## src/rtl/piso_scan_reader_if.sv

```systemverilog
// Bundle between the scan reader, the external PISO register and the consumer.
// master = reader side, slave = register/consumer side.
interface piso_scan_reader_if #(
  parameter int BITS = 8
);
  logic            START;
  logic            CONT;
  logic            SH_LD;
  logic            CLK_INH;
  logic            QH;
  logic            QHb;
  logic [BITS-1:0] DATA;
  logic            VALID;
  logic            READY;
  logic            BUSY;
  logic            ERR;
  logic            ERR_CLR;

  modport master (
    input  START, CONT, QH, QHb, READY, ERR_CLR,
    output SH_LD, CLK_INH, DATA, VALID, BUSY, ERR
  );

  modport slave (
    output START, CONT, QH, QHb, READY, ERR_CLR,
    input  SH_LD, CLK_INH, DATA, VALID, BUSY, ERR
  );
endinterface

```

## src/rtl/piso_scan_reader.sv

```systemverilog
// Drives SH_LD/CLK_INH of a cascaded PISO shift register, reassembles the
// serial word from QH and hands it out over VALID/READY.
module piso_scan_reader #(
  parameter int BITS     = 8,
  parameter int LOAD_CYC = 1,
  parameter int GAP      = 0
) (
  input logic                CLK,
  input logic                RST_N,
  piso_scan_reader_if.master bus
);

  localparam int CW = $clog2(BITS + 1);
  localparam logic [CW-1:0] BIT_LAST = CW'(BITS - 1);
  localparam logic [3:0]    LD_LAST  = 4'(LOAD_CYC - 1);
  localparam logic [7:0]    GAP_LAST = 8'(GAP - 1);

  typedef enum logic [2:0] {
    S_IDLE,
    S_LOAD,
    S_SETTLE,
    S_SHIFT,
    S_HOLD,
    S_GAP
  } state_t;

  state_t          r_state;
  logic [CW-1:0]   r_bit;
  logic [3:0]      r_ld;
  logic [7:0]      r_gap;
  logic [BITS-1:0] r_data;
  logic            r_sh_ld;
  logic            r_clk_inh;
  logic            r_valid;
  logic            r_busy;
  logic            r_err;
  logic            w_err_hit;

  assign w_err_hit = (r_state == S_SHIFT) &&
                     (bus.QH == bus.QHb);

  always_ff @(posedge CLK or negedge RST_N) begin
    if (!RST_N) begin
      r_state   <= S_IDLE;
      r_bit     <= '0;
      r_ld      <= '0;
      r_gap     <= '0;
      r_data    <= '0;
      r_sh_ld   <= 1'b1;
      r_clk_inh <= 1'b1;
      r_valid   <= 1'b0;
      r_busy    <= 1'b0;
      r_err     <= 1'b0;
    end else begin
      // a fault seen on the same edge as a clear must not be lost
      if (w_err_hit)
        r_err <= 1'b1;
      else if (bus.ERR_CLR)
        r_err <= 1'b0;

      unique case (r_state)
        S_IDLE: begin
          if (bus.START || bus.CONT) begin
            r_state <= S_LOAD;
            r_sh_ld <= 1'b0;
            r_busy  <= 1'b1;
          end
        end
        S_LOAD: begin
          if (r_ld == LD_LAST) begin
            r_ld    <= '0;
            r_state <= S_SETTLE;
            r_sh_ld <= 1'b1;
          end else begin
            r_ld <= r_ld + 4'd1;
          end
        end
        S_SETTLE: begin
          r_state   <= S_SHIFT;
          r_clk_inh <= 1'b0;
        end
        S_SHIFT: begin
          r_data <= {r_data[BITS-2:0], bus.QH};
          if (r_bit == BIT_LAST) begin
            r_bit     <= '0;
            r_state   <= S_HOLD;
            r_clk_inh <= 1'b1;
            r_valid   <= 1'b1;
          end else begin
            r_bit <= r_bit + 1'b1;
          end
        end
        S_HOLD: begin
          if (bus.READY) begin
            r_valid <= 1'b0;
            if (!bus.CONT) begin
              r_state <= S_IDLE;
              r_busy  <= 1'b0;
            end else if (GAP > 0) begin
              r_state <= S_GAP;
            end else begin
              r_state <= S_LOAD;
              r_sh_ld <= 1'b0;
            end
          end
        end
        S_GAP: begin
          if (r_gap == GAP_LAST) begin
            r_gap   <= '0;
            r_state <= S_LOAD;
            r_sh_ld <= 1'b0;
          end else begin
            r_gap <= r_gap + 8'd1;
          end
        end
        default: begin
          r_state   <= S_IDLE;
          r_sh_ld   <= 1'b1;
          r_clk_inh <= 1'b1;
          r_busy    <= 1'b0;
        end
      endcase
    end
  end

  assign bus.SH_LD   = r_sh_ld;
  assign bus.CLK_INH = r_clk_inh;
  assign bus.DATA    = r_data;
  assign bus.VALID   = r_valid;
  assign bus.BUSY    = r_busy;
  assign bus.ERR     = r_err;

endmodule

```

## src/flat_wrapper.sv

```systemverilog
// flat-port wrapper written by rule: the top's interface ports become plain ports
module piso_scan_reader_flat 
#(
  parameter int BITS     = 8,
  parameter int LOAD_CYC = 1,
  parameter int GAP      = 0
)
  (CLK, RST_N, bus_START, bus_CONT, bus_QH, bus_QHb, bus_READY, bus_ERR_CLR, bus_SH_LD, bus_CLK_INH, bus_DATA, bus_VALID, bus_BUSY, bus_ERR);
  piso_scan_reader_if #(.BITS(BITS)) bus_i ();
  input logic CLK;
  input logic RST_N;
  input wire logic [$bits(bus_i.START)-1:0] bus_START;
  input wire logic [$bits(bus_i.CONT)-1:0] bus_CONT;
  input wire logic [$bits(bus_i.QH)-1:0] bus_QH;
  input wire logic [$bits(bus_i.QHb)-1:0] bus_QHb;
  input wire logic [$bits(bus_i.READY)-1:0] bus_READY;
  input wire logic [$bits(bus_i.ERR_CLR)-1:0] bus_ERR_CLR;
  output wire logic [$bits(bus_i.SH_LD)-1:0] bus_SH_LD;
  output wire logic [$bits(bus_i.CLK_INH)-1:0] bus_CLK_INH;
  output wire logic [$bits(bus_i.DATA)-1:0] bus_DATA;
  output wire logic [$bits(bus_i.VALID)-1:0] bus_VALID;
  output wire logic [$bits(bus_i.BUSY)-1:0] bus_BUSY;
  output wire logic [$bits(bus_i.ERR)-1:0] bus_ERR;
  assign bus_i.START = bus_START;
  assign bus_i.CONT = bus_CONT;
  assign bus_i.QH = bus_QH;
  assign bus_i.QHb = bus_QHb;
  assign bus_i.READY = bus_READY;
  assign bus_i.ERR_CLR = bus_ERR_CLR;
  assign bus_SH_LD = bus_i.SH_LD;
  assign bus_CLK_INH = bus_i.CLK_INH;
  assign bus_DATA = bus_i.DATA;
  assign bus_VALID = bus_i.VALID;
  assign bus_BUSY = bus_i.BUSY;
  assign bus_ERR = bus_i.ERR;
  piso_scan_reader #(.BITS(BITS), .LOAD_CYC(LOAD_CYC), .GAP(GAP)) u_core (.CLK(CLK), .RST_N(RST_N), .bus(bus_i));
endmodule
```

## config.mk

```make
export PLATFORM = asap7
export DESIGN_NAME = piso_scan_reader_flat
export DESIGN_NICKNAME = d
export VERILOG_FILES = /design/src/rtl/piso_scan_reader_if.sv /design/src/rtl/piso_scan_reader.sv /design/src/flat_wrapper.sv
export SDC_FILE = /design/constraint.sdc
export NUM_CORES = 1
export LEC_CHECK = 0
export BUFFER_PORTS_ARGS = -buffer_cell BUFx2_ASAP7_75t_R
export CAP_MARGIN = 25
export CORE_ASPECT_RATIO = 0.7
export CORE_MARGIN = 0.5
export CORE_UTILIZATION = 35
export CORNER = WC
export CTS_CLUSTER_SIZE = 14
export DETAILED_ROUTE_END_ITERATION = 10
export MAX_ROUTING_LAYER = M5
export PLACE_DENSITY_LB_ADDON = 0.1
export SLEW_MARGIN = 20
export SYNTH_ARGS = -nofsm -noshare
export SYNTH_HDL_FRONTEND = slang
export SYNTH_SLANG_ARGS = --single-unit
```

## constraint.sdc

```tcl
# times in ps, capacitances in fF
create_clock -name CLK -period 500 [get_ports CLK]
set_input_delay 50 -clock CLK [delete_from_list [all_inputs] [get_ports CLK]]
set_output_delay 50 -clock CLK [all_outputs]
set_load 1 [all_outputs]
```

After elaboration in Yosys (flattened, before gate mapping)
Index checks and enable logic that the tools add are counted.
{ "totals": {"register_bits": 32, "inputBits": 8, "out_inout_bits": 13} }
{ "classes": {"addsub": 3, "n_eq_ne": 15, "n_mux": 26, "bitwise": 3, "reduce_logical": 14} }
{ "ops": {"columns": ["op", "n"], "rows": [
  ["one-hot mux 3 bit (6 select lines)", 1],
  ["two-way mux 3 bit", 5],
  ["two-way mux 1 bit", 13],
  ["adder 4 x 1 -> 4 bit (second input constant)", 2],
  ["adder 8 x 1 -> 8 bit (second input constant)", 1],
  ["equality test 8 bit (second input constant)", 1],
  ["two-way mux 4 bit", 2],
  ["two-way mux 8 bit", 1],
  ["inequality test 2 bit (second input constant)", 4],
  ["OR reduction 4 bit", 2],
  ["equality test 3 x 2 -> 1 bit (second input constant)", 2],
  ["equality test 3 bit (second input constant)", 2],
  ["inequality test 2 x 1 -> 1 bit (second input constant)", 3],
  ["one-hot mux 1 bit (3 select lines)", 2],
  ["AND reduction 6 bit", 1],
  ["one-hot mux 1 bit (5 select lines)", 1],
  ["AND reduction 5 bit", 1],
  ["equality test 4 x 3 -> 1 bit (second input constant)", 1],
  ["logical NOT 4 bit", 1],
  ["AND reduction 4 bit", 1],
  ["nonzero test 2 bit", 2],
  ["equality test 3 x 1 -> 1 bit (second input constant)", 1],
  ["logical NOT 3 bit", 1],
  ["inverter 1 bit", 3],
  ["other kinds (7)", 7]
]} }

Logic depth before layout (Yosys ltp)
Gate-level depths: netlist (run 1).
{ "logic_depth": {"ltp_word": 4, "ltp_mapped": 7} }

Worst setup path after synthesis (run 1)
Ideal clock, no wire load.
{ "synth_timing": {"path_kind": "register -> register", "start": "register u_core.r_state[1]", "end": "register u_core.r_gap[7]", "arrival_time_ps": 354.8, "required_ps": 465.8, "setup_slack_ps": 111.0, "stages_incl_launch_ff": 7, "path_buffers": 1, "period_less_slack_ps": 389.0, "path_cell_list": "DFFASRHQNx1 -> BUFx6f -> INVx5 -> OR3x1 -> OR2x2 -> OR4x1 -> XOR2x2"} }
{ "synth_between": {"elab_chain_cells": 1} }
{ "synth_rtl": {"columns": ["item", "line", "text"], "rows": [
  ["start, declared", "piso_scan_reader.sv:27", "state_t r_state;"],
  ["start signal, assigned", "piso_scan_reader.sv:44", "r_state <= S_IDLE;"],
  ["start signal, assigned", "piso_scan_reader.sv:64", "r_state <= S_LOAD;"],
  ["start signal, assigned", "piso_scan_reader.sv:72", "r_state <= S_SETTLE;"],
  ["equality test 3 bit", "piso_scan_reader.sv:61", "unique case (r_state)"],
  ["end signal, assigned", "piso_scan_reader.sv:113", "r_gap <= r_gap + 8'd1;"],
  ["end, declared", "piso_scan_reader.sv:30", "logic [7:0] r_gap;"]
]} }
Every way passes these cells.
A chain may end at the register's enable or synchronous reset.

Final worst setup path (run 1)
{ "layout_timing": {"start": "register u_core.r_state[2]", "end": "register u_core.r_data[6] (netlist: u_core.bus.DATA[6])"} }
{ "layout_between": {"elab_chain_cells": 1} }
{ "layout_rtl": {"columns": ["item", "line", "text"], "rows": [
  ["equality test 3 x 2 -> 1 bit", "piso_scan_reader.sv:61", null],
  ["end signal, assigned", "piso_scan_reader.sv:83", "r_data <= {r_data[BITS-2:0], bus.QH};"],
  ["end, declared", "piso_scan_reader.sv:31", "logic [BITS-1:0] r_data;"]
]} }
Every way passes these cells.

==> summary.txt, run 1 <==
Synth
  – Synth area leaders: DFFASRHQNx1 (52%), XOR2x2 (6.2%), OA21x2 (6.2%)
  – Distinct cells, synth: 27
  – Area leader, netlist: DFFASRHQNx1
  – Synth Area per Inst: 0.155 um^2
  – Syn. warnings: 1
  – Synth Register Bits: 32
  – Count leader, synth: DFFASRHQNx1
  – Cell Area, Synth: 23.2 um^2
  – Async set or reset register ratio after synthesis: 100%
  – Post-Synthesis Cells: about 150
  – Synth Flop Type: DFFASRHQNx1
  – Most frequent cells after synthesis: DFFASRHQNx1 (32), INVx1 (19), OA21x2 (14)
  – Post-synth top area share: 52.4%
  – Sequential area share after synthesis: 52.4%

STA
  – Post-layout minimum cycle time: 410 ps
  – Setup TNS: 0 ps
  – Setup violators final: 0
  – Setup WS post-layout: 89.8 ps
  – RSZ-0062 raised after global routing: false
  – Fin. Hold Viols: 0
  – Count of final max-slew check failures: 0
  – Slew headroom: 31.4%
  – Clock skew: 6.54 ps
  – Slew at the pin with the worst max-slew slack: 220 ps
  – Tcrit/Tclk final: 82.0%
  – Peak Freq: between 2000 and 2500 MHz

Job
  – Max_cap viols: 0

Status
  – Status: completed

Worst setup path
  – Crit start category: register
  – Critical path class: register to register
  – CP max-delay cell: DFFASRHQNx1
  – Crit path top cell by count: BUFx2
  – Critical Path RT: 548 ps
  – Max incr delay on CP: approximately 120 ps
  – CP Cell Sequence: BUFx2, AND3x1, BUFx2, OA21x2
  – CP Capture Type: register
  – Critical Path AT: approximately 460 ps
  – Critical Path Fanout Max: 14

Power and ir drop
  – Sequential power share: 39.6%
  – Clk pwr share: 14.1%
  – Switching Share: 35.9%
  – Peak VDD IR: about 0.0018 V
  – Total Power: 250 uW
  – Gate power share: between 40% and 50%
  – Power per standard cell area: roughly 8900 nW/um^2
  – LEAKAGE: 0.251 uW
  – Switch Pwr: roughly 90 uW
  – Int Pwr: 160 uW

Die
  – Die H: 7.81 um
  – Total Die Area: 83.7 um^2
  – Num rows: 25
  – IO Pins: 21
  – Core region area: 65.2 um^2
  – Initial Util: 35.5%
  – Die W: 10.7 um

Place
  – I/O Buffers: 20
  – DPL Wire Length: 284 um
  – Final RePlAce weighted congestion: 0.507
  – DP Worst Slack: 99.7 ps
  – Number of placed instances, taps included: roughly 250

CTS
  – Bufs on Longest Clock Path: 2
  – CTS buffer count: 5
  – Clock Sinks: 32
  – H-Tree Depth: 2
  – Resize count post-CTS: 0
  – TritonCTS clock tree: built
  – Hold_buf cts: 2
  – Later-pin clock latency in the skew report: approximately 75 ps
  – Postcts setup bufs: 0
  – Clk pin slew, worst setup/hold paths: ~46 ps
  – CTS root buffer: BUFx2

Route
  – Vias: approximately 1500
  – Vias per cell: 5.69
  – Drt drc: 0
  – Routed wire length: between 300 and 400 um
  – Average wire per standard cell: 1.47 um
  – ANT nets after route: 0
  – 1st-iter DRT viols: 45
  – Router iterations before antenna repair: 2

Layout
  – Finished Layout Cells: between 200 and 300
  – Area Growth Syn to Fin: 21.0%
  – Share of layout cells above drive strength 1: 35.6%
  – Layout fillers: 329
  – Nets: 215
  – Utilization after layout: 42.9%
  – # diodes: 0

Global route
  – GR Util All Layers: 8.38%
  – Gr ovfl total: 0
  – Vias in the first global route: 1433
  – Largest net degree at the start of global routing: 33
  – Global-route wire length before repair: 651 um

Hold path
  – Worst min-delay path category: input port to async pin
sequential cells by signal, indices dropped and copies added, names as in the netlist:
signal,cells
u_core.r_bit,4
u_core.bus.BUSY,1
u_core.r_ld,4
u_core.r_gap,8
u_core.r_state,3
u_core.bus.VALID,1
u_core.bus.ERR,1
u_core.bus.SH_LD,1
u_core.bus.CLK_INH,1
u_core.bus.DATA,8
path summary, 6_finish.rpt:
check	startpoint	endpoint	slack, ps	cells past startpoint
min	RST_N	u_core.r_ld[0]	11	1
min in group CLK	bus_QHb	u_core.bus.ERR	16	3
max reg2reg	u_core.r_state[2]	u_core.bus.DATA[6]	90	4
max	u_core.r_state[2]	u_core.bus.DATA[6]	90	4
max in group asynchronous	RST_N	u_core.bus.CLK_INH	390	1
min reg2reg	u_core.bus.ERR	u_core.bus.ERR	84	1
layer usage:
metal,up-vias,track usage (%),wire (um)
M7,-,-,0
M6,0,-,0
M5,0,2.97,15
M4,26,2.51,20
M3,49,11.6,176
M2,819,15.0,166
M1,573,-,-
cells by family after synthesis:
| family | after synthesis | share of synthesized area (%) |
|---|---|---|
| xor+xnor | 12 | 8.31 |
| other cells | 1 | 0.189 |
| compound gates | 34 | 15.7 |
| buf+inv | 26 | 6.36 |
| flops | 32 | 52.4 |
| simple gates | 44 | 17.1 |
through the flow:
step                      cell area (um^2)  hold slack, ps
after global routing                  28.0            7.07
after global placement                27.2            64.5
after floorplan                       24.5            7.16
final                                 28.0            10.7
after detailed placement              27.2            65.9
after CTS                             28.0            10.6
power by group through the flow:
stage               combinational (uW)  clock, uW  sequential, uW
global placement                   115          0             100
global route                       123       38.6             101
detailed placement                 116          0             101
floorplan                         99.4          0            97.0
finish                             116       35.2            98.9
CTS                                117       36.4            99.1
placed cells by master (no fill, tap or decap), drive strengths merged:
master and n:
XOR2 9, AOI21 1, OAI22 1, OA21 14, BUF 34, AND2 6
AND3 5, TIEHI 32, AOI22 1, OA22 1, AO22 1, XNOR2 3
OR2 4, OR4 6, AO21 8, NOR2 3, NAND2 10, AO32 1
AND4 1, DFFASRHQN 32, OAI21 4, OR3 9, INV 20, OA211 2
critical path: cells and delay by family (launching register included):
kind	cells	cell delay, ps
buffers and inverters	2	138
DFF	1	122
and+or+nand+nor	1	68
AOI/OAI and AO/OA	1	50
final cells by class:
type,instances,area (um^2),area share [%]
tap,50,1.46,5.21
clock buffer,8,0.685,2.45
inverter,20,0.933,3.33
sequential,32,12.1,43.3
multi-input combinational,90,9.51,33.9
tie,32,1.40,5.00
timing repair buffer,26,1.90,6.77
Power figures use the tool's default switching activity.
==> run 2: changes to the inputs <==
clock period = 380 ps   (was 500 ps; I/O delays follow)
==> summary.txt, run 2 (synthesized netlist as in run 1, its figures left out) <==
Status
  – Status: completed (unchanged)

Job
  – Max_cap viols: 0 (unchanged)

Layout
  – Layout fillers: 322 (was 329)
  – Most frequent cells in the layout: BUFx2 (52), DFFASRHQNx1 (32), TIEHIx1 (32) (was BUFx2 (33), DFFASRHQNx1 (32), TIEHIx1 (32))
  – Finished Layout Cells: 281 (was 258)
  – Area Growth Syn to Fin: 29.7% (was 21.0%)
  – Utilization after layout: 46.0% (was 42.9%)
  – # diodes: 0 (unchanged)
  – Share of layout cells above drive strength 1: 43.3% (was 35.6%)
  – Most common cell after layout, fill and taps aside: BUFx2 (unchanged)
  – Nets: 239 (was 215)

Worst setup path
  – CP Cell Sequence: BUFx6f, NAND2x2, OR4x1, OA211x2, NAND2x1, OA22x2 (was BUFx2, AND3x1, BUFx2, OA21x2)
  – Critical Path RT: 429 ps (was 548 ps)
  – Crit start category: register (unchanged)
  – Top Family by Delay on Critical Path: flip-flops (was buffers and inverters)
  – WP buf/inv: 1 (was 2)
  – Reg2Reg Setup Slack: 3 ps (was 90 ps)
  – CP Capture Type: register (unchanged)
  – R2R cell count: 6 (was 4)
  – RR Startpoint: u_core.r_state[1] (was u_core.r_state[2])
  – Critical Path Fanout Max: 3 (was 14)
  – Max incr delay on CP: 122 ps (about the same)
  – Critical path class: register to register (unchanged)
  – Critical Path AT: 426 ps (was 458 ps)
  – FF-to-FF End: u_core.r_state[0] (was u_core.bus.DATA[6])
  – CP max-delay cell: DFFASRHQNx1 (unchanged)

Route
  – Router iterations before antenna repair: 3 (was 2)
  – Average wire per standard cell: 1.40 um (was 1.47 um)
  – Drt drc: 0 (unchanged)
  – Routed wire length: 394 um (was 379 um)
  – 1st-iter DRT viols: 23 (was 45)
  – ANT nets after route: 0 (unchanged)
  – Vias per cell: 5.69 (about the same)
  – Vias: 1598 (was 1467)

Power and ir drop
  – Switch Pwr: 124 uW (was 89.7 uW)
  – LEAKAGE: 0.287 uW (was 0.251 uW)
  – Clk pwr share: 13.7% (was 14.1%)
  – Gate power share: 50.6% (was 46.3%)
  – Int Pwr: 231 uW (was 160 uW)
  – Power per standard cell area: 11800 nW/um^2 (was 8920 nW/um^2)
  – Sequential power share: 35.7% (was 39.6%)
  – Switching Share: 34.9% (was 35.9%)
  – Peak VDD IR: 0.00308 V (was 0.00178 V)
  – Total Power: 355 uW (was 250 uW)

Die
  – Die H: 7.81 um (unchanged)
  – IO Pins: 21 (unchanged)
  – Core region area: 65.2 um^2 (unchanged)
  – Num rows: 25 (unchanged)
  – Initial Util: 35.5% (unchanged)
  – Die W: 10.7 um (unchanged)
  – Total Die Area: 83.7 um^2 (unchanged)

CTS
  – Later-pin clock latency in the skew report: 75 ps (about the same)
  – Clk pin slew, worst setup/hold paths: 46 ps (about the same)
  – Bufs on Longest Clock Path: 2 (unchanged)
  – TritonCTS clock tree: built (unchanged)
  – CTS root buffer: BUFx2 (unchanged)
  – CTS buffer count: 5 (unchanged)
  – H-Tree Depth: 2 (unchanged)
  – Clock Sinks: 32 (unchanged)

Place
  – DPL Wire Length: 295 um (was 284 um)
  – Final RePlAce weighted congestion: 0.550 (was 0.507)
  – I/O Buffers: 20 (unchanged)
  – Number of placed instances, taps included: 266 (was 248)

STA
  – Setup violators final: 0 (unchanged)
  – RSZ-0062 raised after global routing: true (was false)
  – Slew headroom: 44.6% (was 31.4%)
  – Post-layout minimum cycle time: 377 ps (was 410 ps)
  – Clock skew: 7.92 ps (was 6.54 ps)
  – Fin. Hold Viols: 0 (unchanged)
  – Peak Freq: 2650 MHz (was 2440 MHz)
  – Tcrit/Tclk final: 99.2% (was 82.0%)
  – Slew at the pin with the worst max-slew slack: 177 ps (was 220 ps)
  – Count of final max-slew check failures: 0 (unchanged)

Global route
  – Gr ovfl total: 0 (unchanged)
  – Global-route wire length before repair: 678 um (was 651 um)
  – Vias in the first global route: 1556 (was 1433)
  – GR Util All Layers: 8.53% (was 8.38%)
  – Largest net degree at the start of global routing: 26 (was 33)

Hold path
  – Worst min-delay path category: input port to async pin (unchanged)
==> run 2: through the flow <==
| stage | instance area, um^2 | setup TNS [ps] | hold WS [ps] | setup WS (ps) |
|---|---|---|---|---|
| global placement | 28.6 | 0 | 52.6 | 1.05 |
| detailed placement | 28.6 | -1.28 | 53.3 | -1.28 |
| finish | 30.0 | 0 | 4.11 | 3.22 |
| global route | 30.0 | -6.48 | 7.14 | -4.66 |
| CTS | 29.7 | 0 | 1.86 | 0.829 |
| floorplan | 24.5 | -5.21 | -4.84 | -5.21 |
==> run 2: layer usage <==
| metal | track usage, % | share of wire [%] | up-vias | wire, um |
|---|---|---|---|---|
| M1 | - | - | 620 | - |
| M2 | 15.2 | 44 | 901 | 173 |
| M3 | 12.4 | 47 | 58 | 187 |
| M4 | 2.51 | 6.1 | 19 | 24 |
| M5 | 2.33 | 2.3 | 0 | 9 |
| M6 | - | 0 | 0 | 0 |
| M7 | - | 0 | - | 0 |
==> run 2: worst max-delay path by stage <==
stage / start / to / slack (ps) / cells after the start
final: u_core.r_state[1] / u_core.r_state[0] / 3 / 6
after global routing: u_core.r_state[1] / u_core.r_state[0] / -5 / 6
after detailed placement: u_core.r_state[1] / u_core.r_state[0] / -1 / 6
after floorplan: u_core.r_state[1] / u_core.r_gap[7] / -5 / 6
after CTS: u_core.r_state[1] / u_core.r_state[0] / 0.8 / 6
after global placement: u_core.r_state[1] / u_core.r_state[0] / 1 / 6
==> run 2: cell type report <==
cell class / count / area (um^2) / area share (%)
sequential: 32 / 12.1 / 40.4
tap: 50 / 1.46 / 4.85
timing repair buffer: 50 / 3.81 / 12.7
multi-input combinational: 90 / 9.58 / 31.9
inverter: 20 / 0.948 / 3.16
clock buffer: 7 / 0.714 / 2.38
tie: 32 / 1.40 / 4.66
==> run 2: repair_timing <==
action / 4_1_cts / 5_1_grt
gates resized for setup: 1 / 2
setup buffers: 1 / 2
setup endpoints to repair: 1 / 4
hold buffers: 3 / 2
pin swaps: 4 / 5
endpoints found under the hold margin: 23 / 1
==> run 2: power by group through the flow <==
stage	registers (uW)	logic [uW]	clock network, uW
CTS	127	177	50.1
floorplan	128	131	0
global placement	128	172	0
detailed placement	129	173	0
finish	127	180	48.8
global route	129	189	52.7
==> run 3: changes to the inputs <==
HOLD_SLACK_MARGIN = 10.0   (was unset)
==> summary.txt, run 3 (synthesized netlist as in run 1, its figures left out) <==
STA
  – Setup violators final: 0 (unchanged)
  – Peak Freq: 2660 MHz (was 2650 MHz)
  – Slew headroom: 57.6% (was 44.6%)
  – Tcrit/Tclk final: 98.7% (was 99.2%)
  – Slew at the pin with the worst max-slew slack: 136 ps (was 177 ps)
  – Fin. Hold Viols: 0 (unchanged)
  – Count of final max-slew check failures: 0 (unchanged)
  – Clock skew: 8.67 ps (was 7.92 ps)
  – Post-layout minimum cycle time: 375 ps (was 377 ps)
  – Hold Slack: 19.5 ps (was 4.11 ps)
  – RSZ-0062 raised after global routing: true (unchanged)

Worst setup path
  – CP endpoint: u_core.r_state[0] (unchanged)
  – FF-to-FF End: u_core.r_state[0] (unchanged)
  – Reg2Reg Setup Slack: 5 ps (was 3 ps)
  – Critical path class: register to register (unchanged)
  – Critical Path Fanout Max: 3 (unchanged)
  – RR Startpoint: u_core.r_state[1] (unchanged)
  – CP Cell Sequence: BUFx6f, NAND2x2, OR4x1, OA211x2, NAND2x1, OA22x2 (unchanged)
  – Crit start category: register (unchanged)
  – Max incr delay on CP: 122 ps (about the same)
  – Critical Path AT: 424 ps (was 426 ps)
  – Critical Path RT: 429 ps (about the same)
  – Crit. Startpoint: u_core.r_state[1] (unchanged)
  – CP max-delay cell: DFFASRHQNx1 (unchanged)
  – R2R cell count: 6 (unchanged)
  – CP Capture Type: register (unchanged)

Die
  – Total Die Area: 83.7 um^2 (unchanged)
  – Die W: 10.7 um (unchanged)
  – Die H: 7.81 um (unchanged)
  – Core region area: 65.2 um^2 (unchanged)
  – Initial Util: 35.5% (unchanged)
  – IO Pins: 21 (unchanged)
  – Num rows: 25 (unchanged)

Job
  – Max_cap viols: 0 (unchanged)

CTS
  – Later-pin clock latency in the skew report: 75 ps (about the same)
  – Bufs on Longest Clock Path: 2 (unchanged)
  – Clock Sinks: 32 (unchanged)
  – TritonCTS clock tree: built (unchanged)
  – CTS root buffer: BUFx2 (unchanged)
  – CTS buffer count: 5 (unchanged)
  – H-Tree Depth: 2 (unchanged)
  – Clk pin slew, worst setup/hold paths: 44 ps (was 46 ps)

Layout
  – Finished Layout Cells: 283 (was 281)
  – Nets: 241 (was 239)
  – Area Growth Syn to Fin: 30.4% (was 29.7%)
  – Share of layout cells above drive strength 1: 43.8% (was 43.3%)
  – Most frequent cells in the layout: BUFx2 (54), DFFASRHQNx1 (32), TIEHIx1 (32) (was BUFx2 (52), DFFASRHQNx1 (32), TIEHIx1 (32))
  – Most common cell after layout, fill and taps aside: BUFx2 (unchanged)
  – Layout fillers: 326 (was 322)
  – # diodes: 0 (unchanged)

Place
  – Final RePlAce weighted congestion: 0.550 (unchanged)
  – Number of placed instances, taps included: 266 (unchanged)
  – I/O Buffers: 20 (unchanged)
  – DPL Wire Length: 295 um (unchanged)

Global route
  – Vias in the first global route: 1570 (was 1556)
  – GR Util All Layers: 8.65% (was 8.53%)
  – Gr ovfl total: 0 (unchanged)
  – Global-route wire length before repair: 686 um (was 678 um)
  – Largest net degree at the start of global routing: 19 (was 26)

Hold path
  – Worst min-delay path category: input port to async pin (unchanged)

Power and ir drop
  – Peak VDD IR: 0.00308 V (about the same)
  – LEAKAGE: 0.290 uW (was 0.287 uW)
  – Power per standard cell area: 11800 nW/um^2 (about the same)

Route
  – 1st-iter DRT viols: 16 (was 23)
  – Drt drc: 0 (unchanged)
  – ANT nets after route: 0 (unchanged)
  – Average wire per standard cell: 1.41 um (was 1.40 um)
  – Router iterations before antenna repair: 3 (unchanged)
  – Routed wire length: 400 um (was 394 um)
  – Vias per cell: 5.65 (was 5.69)
  – Vias: 1599 (was 1598)

Status
  – Status: completed (unchanged)
## run 3: cell count changes in the layout (fill, tap and decap cells not counted), sizes merged
cell  previous run  this run
BUF             57        59
## run 3: power breakdown
group / total, uW / leakage [uW] / switching, uW / internal [uW]
Clock: 48.7 / 0.0113 / 24.4 / 24.3
Combinational: 181 / 0.204 / 80.3 / 100
Sequential: 127 / 0.0742 / 19.1 / 108
## run 3: worst min path at each step
stage | to | slack [ps] | cells after the start
final | u_core.bus.DATA[5] | 19 | 3
after global routing | u_core.bus.DATA[5] | 16 | 3
after CTS | u_core.bus.DATA[0] | 13 | 3
after detailed placement | u_core.bus.ERR | 53 | 2
after global placement | u_core.bus.ERR | 53 | 2
after floorplan | u_core.bus.CLK_INH | -5 | 0
## run 3: per-layer routing
metal  track usage [%]  vias up  wire, um
M5                2.28        0        12
M2                15.2      882       172
M3                12.7       71       188
M1                   -      624         -
M4                2.56       22        26
M6                   -        0         0
M7                   -        -         0
## run 3: layout make-up
| class | count | area, um^2 | share of cell area (%) |
|---|---|---|---|
| clock buffer | 7 | 0.714 | 2.37 |
| tie | 32 | 1.40 | 4.64 |
| tap | 50 | 1.46 | 4.83 |
| inverter | 20 | 0.948 | 3.14 |
| sequential | 32 | 12.1 | 40.2 |
| timing repair buffer | 52 | 3.95 | 13.1 |
| multi-input combinational | 90 | 9.58 | 31.7 |
## run 3: through the flow
stage | power [uW] | setup WS [ps] | area [um^2] | util (%) | TNS (ps)
after CTS | 355 | 0.829 | 29.9 | 45.9 | 0
final | 356 | 4.76 | 30.2 | 46.3 | 0
after global routing | 372 | -4.14 | 30.2 | 46.3 | -5.43
after global placement | 300 | 1.05 | 28.6 | 43.9 | 0
after detailed placement | 302 | -1.28 | 28.6 | 43.9 | -1.28
after floorplan | 258 | -5.21 | 24.5 | - | -5.21
## run 3: worst max-delay path, delay by kind of cell (launching register included)
kind / cells / cell delay [ps]
flip-flops: 1 / 122
AO/OA/AOI/OAI: 2 / 96
AND/OR/NAND/NOR: 3 / 91
buffers and inverters: 1 / 43
## run 3: repair_timing
item	CTS	global route
hold buffers	6	1
hold endpoints to repair	23	1
setup buffers	1	2
gates resized for setup	1	2
pin swaps	4	5
endpoints found under the setup margin	1	4
